$ cat src/rtl/clk_div_pkg.sv
// Shared definitions for the multi-channel clock divider.
//   ch_state_e : per-channel FSM state (IDLE, LOW, HIGH)
//   MIN_RATIO  : smallest division ratio that starts a channel
package clk_div_pkg;

  typedef enum logic [1:0] {
    IDLE = 2'd0,
    LOW  = 2'd1,
    HIGH = 2'd2
  } ch_state_e;

  localparam int unsigned MIN_RATIO = 2;

endpackage

$ cat src/rtl/clk_div_ch.sv
// One divider channel: low for floor(R/2) cycles, then high for R - floor(R/2)
// cycles. The ratio is latched only at start, at period boundaries and on sync.
//   clk     : reference clock (rising edge)
//   rst_n   : asynchronous active-low reset
//   en      : run enable, sampled at start / period boundary / sync
//   ratio   : requested division ratio
//   sync    : phase-align pulse (restarts the period if runnable)
//   div_clk : divided clock, straight from a flop
//   tick    : one-cycle strobe in the first cycle of each period
//   active  : channel is in LOW or HIGH
module clk_div_ch
  import clk_div_pkg::*;
#(
  parameter int unsigned RATIO_WD = 8
) (
  input  logic                clk,
  input  logic                rst_n,
  input  logic                en,
  input  logic [RATIO_WD-1:0] ratio,
  input  logic                sync,
  output logic                div_clk,
  output logic                tick,
  output logic                active
);

  ch_state_e           state, state_nxt;
  logic [RATIO_WD-1:0] cnt, cnt_nxt;
  logic [RATIO_WD-1:0] rl, rl_nxt;
  logic                tick_nxt;
  logic                runnable;
  logic [RATIO_WD-1:0] half_lo, half_hi;
  logic [RATIO_WD-1:0] lo_last, hi_last;

  assign runnable = en && (ratio >= RATIO_WD'(MIN_RATIO));
  assign half_lo  = rl >> 1;
  assign half_hi  = rl - half_lo;
  // Terminal counts; rl >= 2 whenever these are consulted, so no underflow.
  assign lo_last  = half_lo - RATIO_WD'(1);
  assign hi_last  = half_hi - RATIO_WD'(1);

  always_comb begin
    state_nxt = state;
    cnt_nxt   = cnt;
    rl_nxt    = rl;
    tick_nxt  = 1'b0;

    if (sync) begin
      // Sync overrides whatever the phase is; at a boundary this is identical
      // to the normal reload.
      if (runnable) begin
        state_nxt = LOW;
        cnt_nxt   = '0;
        rl_nxt    = ratio;
        tick_nxt  = 1'b1;
      end else begin
        state_nxt = IDLE;
        cnt_nxt   = '0;
      end
    end else begin
      unique case (state)
        IDLE: begin
          cnt_nxt = '0;
          if (runnable) begin
            state_nxt = LOW;
            rl_nxt    = ratio;
            tick_nxt  = 1'b1;
          end
        end
        LOW: begin
          if (cnt == lo_last) begin
            state_nxt = HIGH;
            cnt_nxt   = '0;
          end else begin
            cnt_nxt = cnt + RATIO_WD'(1);
          end
        end
        HIGH: begin
          if (cnt == hi_last) begin
            cnt_nxt = '0;
            if (runnable) begin
              state_nxt = LOW;
              rl_nxt    = ratio;
              tick_nxt  = 1'b1;
            end else begin
              state_nxt = IDLE;
            end
          end else begin
            cnt_nxt = cnt + RATIO_WD'(1);
          end
        end
        default: begin
          state_nxt = IDLE;
          cnt_nxt   = '0;
        end
      endcase
    end
  end

  always_ff @(posedge clk or negedge rst_n) begin
    if (!rst_n) begin
      state   <= IDLE;
      cnt     <= '0;
      rl      <= '0;
      tick    <= 1'b0;
      div_clk <= 1'b0;
    end else begin
      state   <= state_nxt;
      cnt     <= cnt_nxt;
      rl      <= rl_nxt;
      tick    <= tick_nxt;
      div_clk <= (state_nxt == HIGH);
    end
  end

  assign active = (state != IDLE);

endmodule

$ cat src/rtl/clk_div_multi.sv
// Bank of NUM_CH independent clock dividers sharing one reference clock and
// one phase-align pulse.
//   i_ref_clk   : reference clock
//   i_rst       : asynchronous active-low reset
//   i_en        : per-channel run enable
//   i_div_ratio : per-channel ratio, channel c at [c*RATIO_WD +: RATIO_WD]
//   i_sync      : phase-align pulse to all channels
//   o_div_clk   : per-channel divided clock
//   o_tick      : per-channel period-start strobe
//   o_active    : per-channel running flag
module clk_div_multi
  import clk_div_pkg::*;
#(
  parameter int unsigned NUM_CH   = 4,
  parameter int unsigned RATIO_WD = 8
) (
  input  logic                         i_ref_clk,
  input  logic                         i_rst,
  input  logic [NUM_CH-1:0]            i_en,
  input  logic [NUM_CH*RATIO_WD-1:0]   i_div_ratio,
  input  logic                         i_sync,
  output logic [NUM_CH-1:0]            o_div_clk,
  output logic [NUM_CH-1:0]            o_tick,
  output logic [NUM_CH-1:0]            o_active
);

  for (genvar c = 0; c < NUM_CH; c++) begin : g_ch
    clk_div_ch #(
      .RATIO_WD (RATIO_WD)
    ) u_ch (
      .clk     (i_ref_clk),
      .rst_n   (i_rst),
      .en      (i_en[c]),
      .ratio   (i_div_ratio[c*RATIO_WD +: RATIO_WD]),
      .sync    (i_sync),
      .div_clk (o_div_clk[c]),
      .tick    (o_tick[c]),
      .active  (o_active[c])
    );
  end

endmodule

$ cat config.mk
export PLATFORM = asap7
export DESIGN_NAME = clk_div_multi
export DESIGN_NICKNAME = d
export VERILOG_FILES = /design/src/rtl/clk_div_pkg.sv /design/src/rtl/clk_div_ch.sv /design/src/rtl/clk_div_multi.sv
export SDC_FILE = /design/constraint.sdc
export NUM_CORES = 1
export LEC_CHECK = 0
export CORE_MARGIN = 1.2
export CORE_UTILIZATION = 35
export CORNER = TC
export CTS_CLUSTER_SIZE = 40
export DETAILED_ROUTE_END_ITERATION = 12
export DONT_BUFFER_PORTS = 1
export SYNTH_ARGS = -nofsm -noshare
export SYNTH_HDL_FRONTEND = slang
export SYNTH_HIERARCHICAL = 1
export SYNTH_MINIMUM_KEEP_SIZE = 0
export SYNTH_SLANG_ARGS = --single-unit
$ cat constraint.sdc
# times in ps, capacitances in fF
create_clock -name i_ref_clk -period 408 [get_ports i_ref_clk]
set_clock_uncertainty 5 [all_clocks]
set_input_delay 20.4 -clock i_ref_clk [delete_from_list [all_inputs] [get_ports i_ref_clk]]
set_output_delay 20.4 -clock i_ref_clk [all_outputs]
set_load 1 [all_outputs]
==> results.md, run 1 <==
- Post-CTS Setup Bufs: 0
- Clock power share: 0.220
- DRT antenna net count: 0
- Crit-path slowest cell: DFFASRHQNx1
- Most common cell on crit path: BUFx2
- Worst-path fanout max: 11
- Post-route setup TNS: 0 ps
- RSZ-0062 raised after global routing: false
- Routed WL: 1.99 mm
- Post-synthesis cell area: 93.5 µm²
- Part of the cycle the worst path needs: 0.912
- R2R Setup Slk: 36 ps
- Io pins: 51
- Type of origin of the critical path: register
- Status: finished, violations left
- Starting DRT DRC Count: 140
- DRC Markers: 0
- Fin nets: 909
- Most common cell after layout, fill and taps aside: BUFx2
- Worst VDD drop: 2950 µV
- Int Pwr: 422 µW
- Vias in the first global route: 6440
- Pre-antenna DRT Iters: 4
- M2 wire length: 836 µm
- Slew Viols, Final: 0
- Cts hold-fix bufs: 117
- DIE WIDTH: 18.7 µm
- Failing checks: negative hold slack
- Min Tclk post-route: 372 ps
- Most frequent cells in the layout: BUFx2 (116), DFFASRHQNx1 (76), TIEHIx1 (76)
- Yosys warns: 36
- Hold slack: -1.86 ps
- Share of layout cells above drive strength 1: 0.424
- Max_cap viols: 0
- Latest clock arrival within the worst-skew pair: 66 ps
- Fill count: 1272
- Final hold vios: 1
- GP Congestion: 0.555
- First-pass GRT wire length: 3.14 mm
- Clock sink count: 76
- R2R Path End: g_ch[0].u_ch/rl[7]
- Ant diodes: 0
- Leakage: 0.0776 µW
- M4 wire len: 162 µm
- Top_reg_cell synth: DFFASRHQNx1
- Largest stage delay on the critical path: 85 ps
- FP Rows: 59
- Final setup viols: 0
- Syn avg cell area: 0.134 µm²
- Slew HR: 0.445
- CTS buffer count: 9
- Largest net degree at the start of global routing: 77
- Dominant cell type by area after synthesis: DFFASRHQNx1
- Post-synth cell types: 49
- NetSw: 269 µW
- DR WL M3: 951 µm
- CTS tree: built
- Remaining Overflow, GRT: 0
- Tot Pwr: 691 µW
- Number of synthesized register bits: 76
- Async SR Flop Fraction: 1.00
- Comb pwr share: 0.442
- Cells after Synth: 700
- Switching part of the total: 0.389
- Largest cells by area after synthesis: DFFASRHQNx1 (31%), OR3x1 (6.7%), XNOR2x2 (6.0%), OA211x2 (5.7%), XOR2x2 (4.5%)
- Seq pwr share: 0.338
- Clk root buf: BUFx4
- Hpwl dp: 1.35 mm
- R2r worst-path depth: 8
- H-tree depth: 3
- Port bufs: 0
- Synth top area share: 0.308
- Core ar.: 259 µm²
- Initial Utilization: 0.361
- Die Y: 18.7 µm
- CP Data Arrival Time: 416 ps
- Crit end category: register
- Sequential area share after synthesis: 0.308
- Worst Tran Pin Value: 178 ps
- Vias after detailed routing: 7230
- Crit Path Category: register to register
- Critical-path cell list: AND4x2 > AND3x1 > XNOR2x2 > AND5x2 > OA21x2 > BUFx2 > AO21x2 > BUFx2
- Clk slew on worst S/H paths: 25 ps
- Fmax: 2.69 GHz
- Hold Crit Class: input port to async pin
- WL/cell: 2.01 µm
- Vias per cell: 7.28
- Total GRT Usage: 0.0680
- Die area: 351 µm²
- Reg-to-Reg Start: g_ch[0].u_ch/rl[2]
- Synthesis-to-finish area growth: 15.2%
- Longest Clk Path Bufs: 2
- PD cells: 6420 nW/µm²
- Req. time, crit path: 452 ps
flip-flops by register name (all words and copies together) (netlist names):
| signal | count |
|---|---|
| g_ch.u_ch/cnt | 32 |
| g_ch.u_ch/rl | 32 |
| g_ch.u_ch/div_clk | 4 |
| g_ch.u_ch/state | 4 |
| g_ch.u_ch/tick | 4 |
cell families (layout without fill, tap and decap cells):
family / Yosys count / in the layout / share of synthesized area
DFF: 76 / 76 / 0.308
AOI/OAI and AO/OA: 194 / 194 / 0.238
buffers and inverters: 101 / 204 / 0.0686
other: 4 / 76 / 0.00187
xor gates and xnor gates: 64 / 64 / 0.110
and+or+nand+nor: 261 / 261 / 0.273
how the worst max path moves through the flow:
stage / from / end / slack, ps / cells after the start
6_report: g_ch[0].u_ch/rl[2] / g_ch[0].u_ch/rl[7] / 36 / 8
5_1_grt: g_ch[0].u_ch/rl[2] / g_ch[0].u_ch/rl[7] / 28 / 8
4_1_cts: g_ch[0].u_ch/rl[2] / g_ch[0].u_ch/rl[6] / 39 / 8
3_5_place_dp: g_ch[3].u_ch/rl[3] / g_ch[3].u_ch/state[0] / 63 / 6
3_3_place_gp: g_ch[3].u_ch/rl[3] / g_ch[3].u_ch/state[0] / 63 / 6
2_1_floorplan: g_ch[3].u_ch/rl[4] / g_ch[3].u_ch/cnt[1] / 87 / 7
metrics by stage:
stage	cells	area (µm²)	setup WS, ps	utilization
global route	993	108	28.0	0.416
floorplan	772	96.7	87.3	-
detailed placement	860	97.1	63.3	0.375
finish	993	108	36.1	0.416
CTS	993	108	38.7	0.416
global placement	860	97.1	62.7	0.375
worst max-delay path: cells and delay by family (launching register included):
family,cells,cell delay (ps)
AND/OR/NAND/NOR,3,157
flip-flops,1,85
buffers and inverters,2,35
AO/OA/AOI/OAI,2,44
XOR/XNOR,1,27
final cells by class:
cell class,instances,area [µm²],area share
multi-input combinational,519,58.1,0.539
sequential,76,28.8,0.267
timing repair buffer,124,9.35,0.0867
tap,118,3.44,0.0319
tie,76,3.32,0.0308
inverter,64,2.80,0.0260
clock buffer,12,1.37,0.0127
clock inverter,4,0.569,0.00528
cell usage after synthesis (6+ instances only):
library cell	count
XOR2x2	26
AO21x2	12
AND4x2	11
OR2x2	12
AND2x2	19
BUFx6f	9
NOR2x1	9
OAI21x1	15
XNOR2x2	35
AND3x1	27
AND5x1	6
AOI21x1	20
AOI211x1	6
BUFx3	8
BUFx2	18
OR3x1	72
DFFASRHQNx1	76
AND3x2	16
OA211x2	46
OA21x2	36
INVx1	64
AND4x1	6
NAND2x1	38
OR4x1	27
AO21x1	40
power by group through the flow:
| stage | registers [µW] | clock network (µW) | logic, µW |
|---|---|---|---|
| after CTS | 233 | 156 | 304 |
| after global routing | 236 | 163 | 320 |
| after floorplan | 215 | 0 | 273 |
| after detailed placement | 238 | 0 | 258 |
| after global placement | 238 | 0 | 258 |
| final | 234 | 152 | 306 |
per-layer routing:
| layer | share of wire | vias to the layer above | GRT usage |
|---|---|---|---|
| M4 | 0.081 | 31 | 0.0209 |
| M2 | 0.42 | 4096 | 0.165 |
| M5 | 0.022 | 0 | 0.0141 |
| M7 | 0 | - | 0 |
| M6 | 0 | 0 | 0 |
| M1 | - | 2779 | - |
| M3 | 0.48 | 324 | 0.132 |
No activity file was read; power rests on OpenSTA's default activity.
==> run 2: changes to the inputs <==
--- a/config.mk
+++ b/config.mk
@@ -5,7 +5,7 @@
 export SDC_FILE = /design/constraint.sdc
 export NUM_CORES = 1
 export LEC_CHECK = 0
-export CORE_MARGIN = 1.2
+export CORE_MARGIN = 0.5
 export CORE_UTILIZATION = 35
 export CORNER = TC
 export CTS_CLUSTER_SIZE = 40
==> run 2 against run 1 <==
The flow now finishes without violations; setup slack worse by 0.61 ps; hold slack better by 3.7 ps; largest cell class unchanged; via count down 1.4%; sequential cell count unchanged; sequential power about the same; critical endpoint is now g_ch[0].u_ch/rl[5].
==> results.md, run 2 (synthesis results as in run 1) <==
- H-tree depth: 3
- RSZ-0062 raised after global routing: false
- Worst VDD drop: 3340 µV
- DR WL M3: 939 µm
- Port bufs: 0
- WL/cell: 1.93 µm
- Clk slew on worst S/H paths: 27 ps
- Longest Clk Path Bufs: 2
- CP Data Arrival Time: 419 ps
- Largest stage delay on the critical path: 88 ps
- Post-route setup TNS: 0 ps
- DIE WIDTH: 17.3 µm
- Fmax: 2.68 GHz
- Crit path buffers/inverters: 2
- FP Rows: 60
- Most common cell on crit path: BUFx2
- Most common cell after layout, fill and taps aside: BUFx2
- Fill count: 1314
- R2R Setup Slk: 35 ps
- Worst Tran Pin Value: 121 ps
- Remaining Overflow, GRT: 0
- Total GRT Usage: 0.0778
- Die Y: 17.3 µm
- Hpwl dp: 1.32 mm
- Crit Path Category: register to register
- Most frequent cells in the layout: BUFx2 (115), DFFASRHQNx1 (76), TIEHIx1 (76)
- Clk root buf: BUFx4
- Hold Crit Class: input port to register
- Post-CTS Setup Bufs: 0
- Final hold vios: 0
- Seq pwr share: 0.338
- Routed WL: 1.92 mm
- Critical-path cell list: AND4x2 > AND3x1 > XNOR2x2 > AND5x2 > OA21x2 > BUFx2 > AO21x2 > BUFx2
- CTS buffer count: 9
- Cell total after placement: 863
- Min Tclk post-route: 373 ps
- DRT antenna net count: 0
- Req. time, crit path: 454 ps
- CTS tree: built
- Final Instance Count excl. Fillers: 995
- GP Congestion: 0.549
- Share of layout cells above drive strength 1: 0.424
- Clock sink count: 76
- Crit end category: register
- Pre-antenna DRT Iters: 3
- Final core area utilization: 0.409
- Starting DRT DRC Count: 197
- Vias in the first global route: 6597
- Largest net degree at the start of global routing: 77
- Design Area, Final: 108 µm²
- Switching part of the total: 0.387
- Final setup viols: 0
- Latest clock arrival within the worst-skew pair: 65 ps
- Status: finished clean
- M2 wire length: 816 µm
- Slew HR: 0.622
- Crit-path slowest cell: DFFASRHQNx1
- Core ar.: 263 µm²
- NetSw: 268 µW
- PD cells: 6430 nW/µm²
- Top delay family on crit path: simple AND/OR/NAND/NOR gates
- Worst-path fanout max: 11
- Comb pwr share: 0.441
- Slew Viols, Final: 0
- Regs by FF count: g_ch.u_ch/cnt: 32 flops, g_ch.u_ch/rl: 32 flops
- Ant diodes: 0
- Leakage: 0.0779 µW
- Fin nets: 909
- DP Area: 97.2 µm²
- DRC Markers: 0
- Max_cap viols: 0
- Type of origin of the critical path: register
- First-pass GRT wire length: 3.11 mm
- Vias after detailed routing: 7128
- Initial Utilization: 0.355
- Synthesis-to-finish area growth: 15.1%
- Io pins: 51
- Die area: 301 µm²
- Part of the cycle the worst path needs: 0.913
- Vias per cell: 7.16
- M4 wire len: 127 µm
- Int Pwr: 424 µW
- Clock power share: 0.221
run 2: stage by stage:
stage | hold WS [ps] | setup WS, ps | power (µW)
after floorplan | -5.76 | 87.3 | 488
after global placement | -4.89 | 62.9 | 496
final | 1.80 | 35.5 | 692
after CTS | 0.122 | 40.1 | 693
after global routing | 0.903 | 28.3 | 718
after detailed placement | -4.73 | 59.4 | 497
run 2: worst paths after layout:
check	from	to	cells past startpoint
setup / recovery	g_ch[0].u_ch/rl[2]	g_ch[0].u_ch/rl[5]	8
min in group asynchronous	i_rst	g_ch[3].u_ch/tick	4
hold / removal	i_sync	g_ch[3].u_ch/div_clk	3
hold reg to reg	g_ch[1].u_ch/cnt[0]	g_ch[1].u_ch/cnt[0]	1
max in group asynchronous	i_rst	g_ch[1].u_ch/state[0]	4
setup reg to reg	g_ch[0].u_ch/rl[2]	g_ch[0].u_ch/rl[5]	8
run 2: power by group through the flow:
stage,combinational [µW],sequential [µW],clock (µW)
detailed placement,258,238,0
floorplan,273,215,0
global placement,258,238,0
global route,319,236,163
CTS,304,233,156
finish,305,234,153
run 2: worst min-delay path: cells and delay by family:
| kind | cells | cell delay, ps |
|---|---|---|
| compound gates | 1 | 15 |
| buf+inv | 2 | 49 |
run 2: per-layer routing:
metal / track usage / share of wire / vias up
M2: 0.192 / 0.43 / 4033
M1: - / - / 2779
M5: 0.0139 / 0.018 / 0
M7: 0 / 0 / -
M6: 0 / 0 / 0
M4: 0.0174 / 0.066 / 27
M3: 0.157 / 0.49 / 289
run 2: area by class of cell:
| class | instances | area, µm² | share of cell area |
|---|---|---|---|
| clock buffer | 12 | 1.40 | 0.0130 |
| inverter | 64 | 2.80 | 0.0260 |
| clock inverter | 4 | 0.365 | 0.00339 |
| timing repair buffer | 124 | 9.36 | 0.0869 |
| multi-input combinational | 519 | 58.1 | 0.540 |
| tie | 76 | 3.32 | 0.0309 |
| tap | 120 | 3.50 | 0.0325 |
| sequential | 76 | 28.8 | 0.268 |
run 2: repair_timing:
item / 4_1_cts / 5_1_grt
endpoints found under the hold margin: 136 / 1
hold buffers: 115 / 1
endpoints found under the setup margin: 0 / 0
==> run 3: changes to the inputs <==
--- a/config.mk
+++ b/config.mk
@@ -13,6 +13,4 @@
 export DONT_BUFFER_PORTS = 1
 export SYNTH_ARGS = -nofsm -noshare
 export SYNTH_HDL_FRONTEND = slang
-export SYNTH_HIERARCHICAL = 1
-export SYNTH_MINIMUM_KEEP_SIZE = 0
 export SYNTH_SLANG_ARGS = --single-unit
==> run 3 against run 2 <==
Critical path type unchanged; power increased by 1.9%; sequential power about the same; wire length increased by 9.9%; global-route usage increased by 0.15 points; die area increased by 7.9%.
==> results.md, run 3 <==
- DRC Markers: 0
- PD cells: 6210 nW/µm²
- Min Tclk post-route: 386 ps
- Worst Tran Pin Value: 137 ps
- Req. time, crit path: 465 ps
- Status: finished clean
- Hold path depth: 3
- Part of the cycle the worst path needs: 0.947
- Post-synth cell types: 42
- Regs by FF count: g_ch.u_ch.cnt: 32 flops, g_ch.u_ch.rl: 32 flops, g_ch.u_ch.state: 5 flops
- Dominant cell type by area after synthesis: DFFASRHQNx1
- CP Data Arrival Time: 443 ps
- Cell total after placement: 943
- Top_reg_cell synth: DFFASRHQNx1
- R2R Setup Slk: 22 ps
- Synth top cells by count: OR3x1 (107), DFFASRHQNx1 (76), INVx1 (66)
- Crit Path Category: register to register
- RSZ-0062 raised after global routing: false
- Vias in the first global route: 7093
- Fmax: 2.59 GHz
- DIE WIDTH: 18.0 µm
- Leakage: 0.0831 µW
- Register area: 28.8 µm²
- FP Rows: 62
- Latest clock arrival within the worst-skew pair: 65 ps
- DRT antenna net count: 0
- Initial Utilization: 0.357
- Die area: 324 µm²
- Routed WL: 2.11 mm
- Share of layout cells above drive strength 1: 0.350
- Largest net degree at the start of global routing: 77
- Xor/xnor cell area share of the yosys netlist: 0.119
- Cells after Synth: 794
- Total GRT Usage: 0.0794
- Fin nets: 967
- Ant diodes: 0
- First-pass GRT wire length: 3.38 mm
- Remaining Overflow, GRT: 0
- Core ar.: 284 µm²
- Worst VDD drop: 1640 µV
- Syn avg cell area: 0.128 µm²
- Type of origin of the critical path: register
- Worst-path fanout max: 12
- Number of synthesized register bits: 76
- Slew Viols, Final: 0
- Post-synthesis cell area: 101 µm²
- Clk root buf: BUFx4
- CTS buffer count: 9
- Largest family of logic cells by synthesized area: simple AND/OR/NAND/NOR gates
- Crit end category: register
- WL/cell: 1.99 µm
- Largest cells by area after synthesis: DFFASRHQNx1 (28%), OR3x1 (9.2%), XNOR2x2 (6.3%), XOR2x2 (5.2%), AND3x1 (5.2%)
- Compound-gate portion of the synthesized area: 0.185
- Starting DRT DRC Count: 222
- Post-route setup TNS: 0 ps
- Hold Crit Class: input port to register
- Die Y: 18.0 µm
- Most common cell after layout, fill and taps aside: OR3x1
- Synthesis-to-finish area growth: 12.0%
- Hold Crit Start: i_div_ratio[3]
- Clock sink count: 76
- Final Instance Count excl. Fillers: 1057
- Synth top area share: 0.284
- Final setup viols: 0
- Post-synthesis adder-cell area fraction: 0.00259
- Io pins: 51
- Post-synthesis simple-gate area fraction: 0.330
- Reg-to-Reg Start: g_ch[1].u_ch.rl[3]
- Slew HR: 0.572
- WHS Endpoint: g_ch[0].u_ch.rl[3]
- Hpwl dp: 1.47 mm
- Final hold vios: 0
- Pre-antenna DRT Iters: 4
- Sequential area share after synthesis: 0.284
- Multi-input gate area in the final layout: 64.4 µm²
- R2R Path End: g_ch[1].u_ch.rl[4]
- Vias after detailed routing: 7814
- Yosys warns: 1
- Async SR Flop Fraction: 1.00
- Longest Clk Path Bufs: 2
- Fill count: 1447
- GP Congestion: 0.554
- Most numerous cell in the Yosys netlist: OR3x1
- H-tree depth: 3
- Vias per cell: 7.39
- Most frequent cells in the layout: OR3x1 (107), BUFx2 (96), DFFASRHQNx1 (76), TIEHIx1 (76), INVx1 (66)
- R2r worst-path depth: 9
- CTS tree: built
- Port bufs: 0
- Max_cap viols: 0
- Clk slew on worst S/H paths: 26 ps
run 3: cell types whose count changed after synthesis, sizes merged, moves of 13 or more:
cell | before | now
OA211 | 46 | 26
OR4 | 27 | 40
AND4 | 17 | 38
BUF | 37 | 63
OR3 | 73 | 107
AND3 | 44 | 60
run 3: layout make-up:
class / count / share of cell area
tap: 124 / 0.0319
inverter: 67 / 0.0260
tie: 76 / 0.0293
multi-input combinational: 587 / 0.568
timing repair buffer: 111 / 0.0748
sequential: 76 / 0.254
clock buffer: 12 / 0.0132
clock inverter: 4 / 0.00308
run 3: cell families after synthesis:
family | Yosys count
xor gates and xnor gates | 75
and+or+nand+nor | 346
other | 1
buffers and inverters | 130
adders and majority gates | 2
DFF | 76
AOI/OAI and AO/OA | 164
run 3: metrics by stage:
step	hold WS [ps]	area [µm²]	total power (µW)	worst slack [ps]	util
3_3_place_gp	-3.60	104	514	42.9	0.367
3_5_place_dp	-2.97	104	515	44.4	0.367
2_1_floorplan	-5.76	105	501	63.8	-
5_1_grt	0.271	113	734	13.4	0.400
4_1_cts	0.174	113	708	23.6	0.399
6_report	4.80	113	705	21.7	0.400
run 3: per-layer routing:
metal / vias to the layer above / global-route usage / share of wire / routed length [µm]
M1: 3064 / - / - / -
M2: 4327 / 0.192 / 0.40 / 848
M3: 382 / 0.163 / 0.50 / 1060
M4: 41 / 0.0152 / 0.078 / 164
M5: 0 / 0.0152 / 0.017 / 36
M6: 0 / 0 / 0 / 0
M7: - / 0 / 0 / 0
run 3: repair_timing:
| item | in CTS | in global routing |
|---|---|---|
| endpoints found under the hold margin | 114 | 4 |
| hold buffers | 94 | 4 |
| setup buffers | 0 | 0 |
run 3: worst max-delay path by stage:
| stage | from | endpoint | cells past startpoint |
|---|---|---|---|
| floorplan | g_ch[0].u_ch.rl[4] | g_ch[0].u_ch.cnt[6] | 8 |
| global placement | g_ch[3].u_ch.rl[1] | g_ch[3].u_ch.cnt[3] | 6 |
| detailed placement | g_ch[3].u_ch.rl[1] | g_ch[3].u_ch.cnt[3] | 6 |
| CTS | g_ch[1].u_ch.rl[3] | g_ch[1].u_ch.rl[0] | 9 |
| global route | g_ch[1].u_ch.rl[3] | g_ch[1].u_ch.rl[4] | 9 |
| finish | g_ch[1].u_ch.rl[3] | g_ch[1].u_ch.rl[4] | 9 |
run 3: power breakdown:
group	total [µW]	leakage [µW]	internal (µW)	switching, µW
registers	235	0.0125	189	45.2
logic	311	0.0682	166	145
clock network	160	0.00234	73.2	86.4
run 3: critical path: stages, from the launching register on:
cell and delay, ps:
DFFASRHQNx1 100, AND5x1 64, NAND3x1 18, AO22x1 28, OR5x1 49, BUFx3 31, OR3x1 32, BUFx2 20
AND3x1 15, BUFx2 18
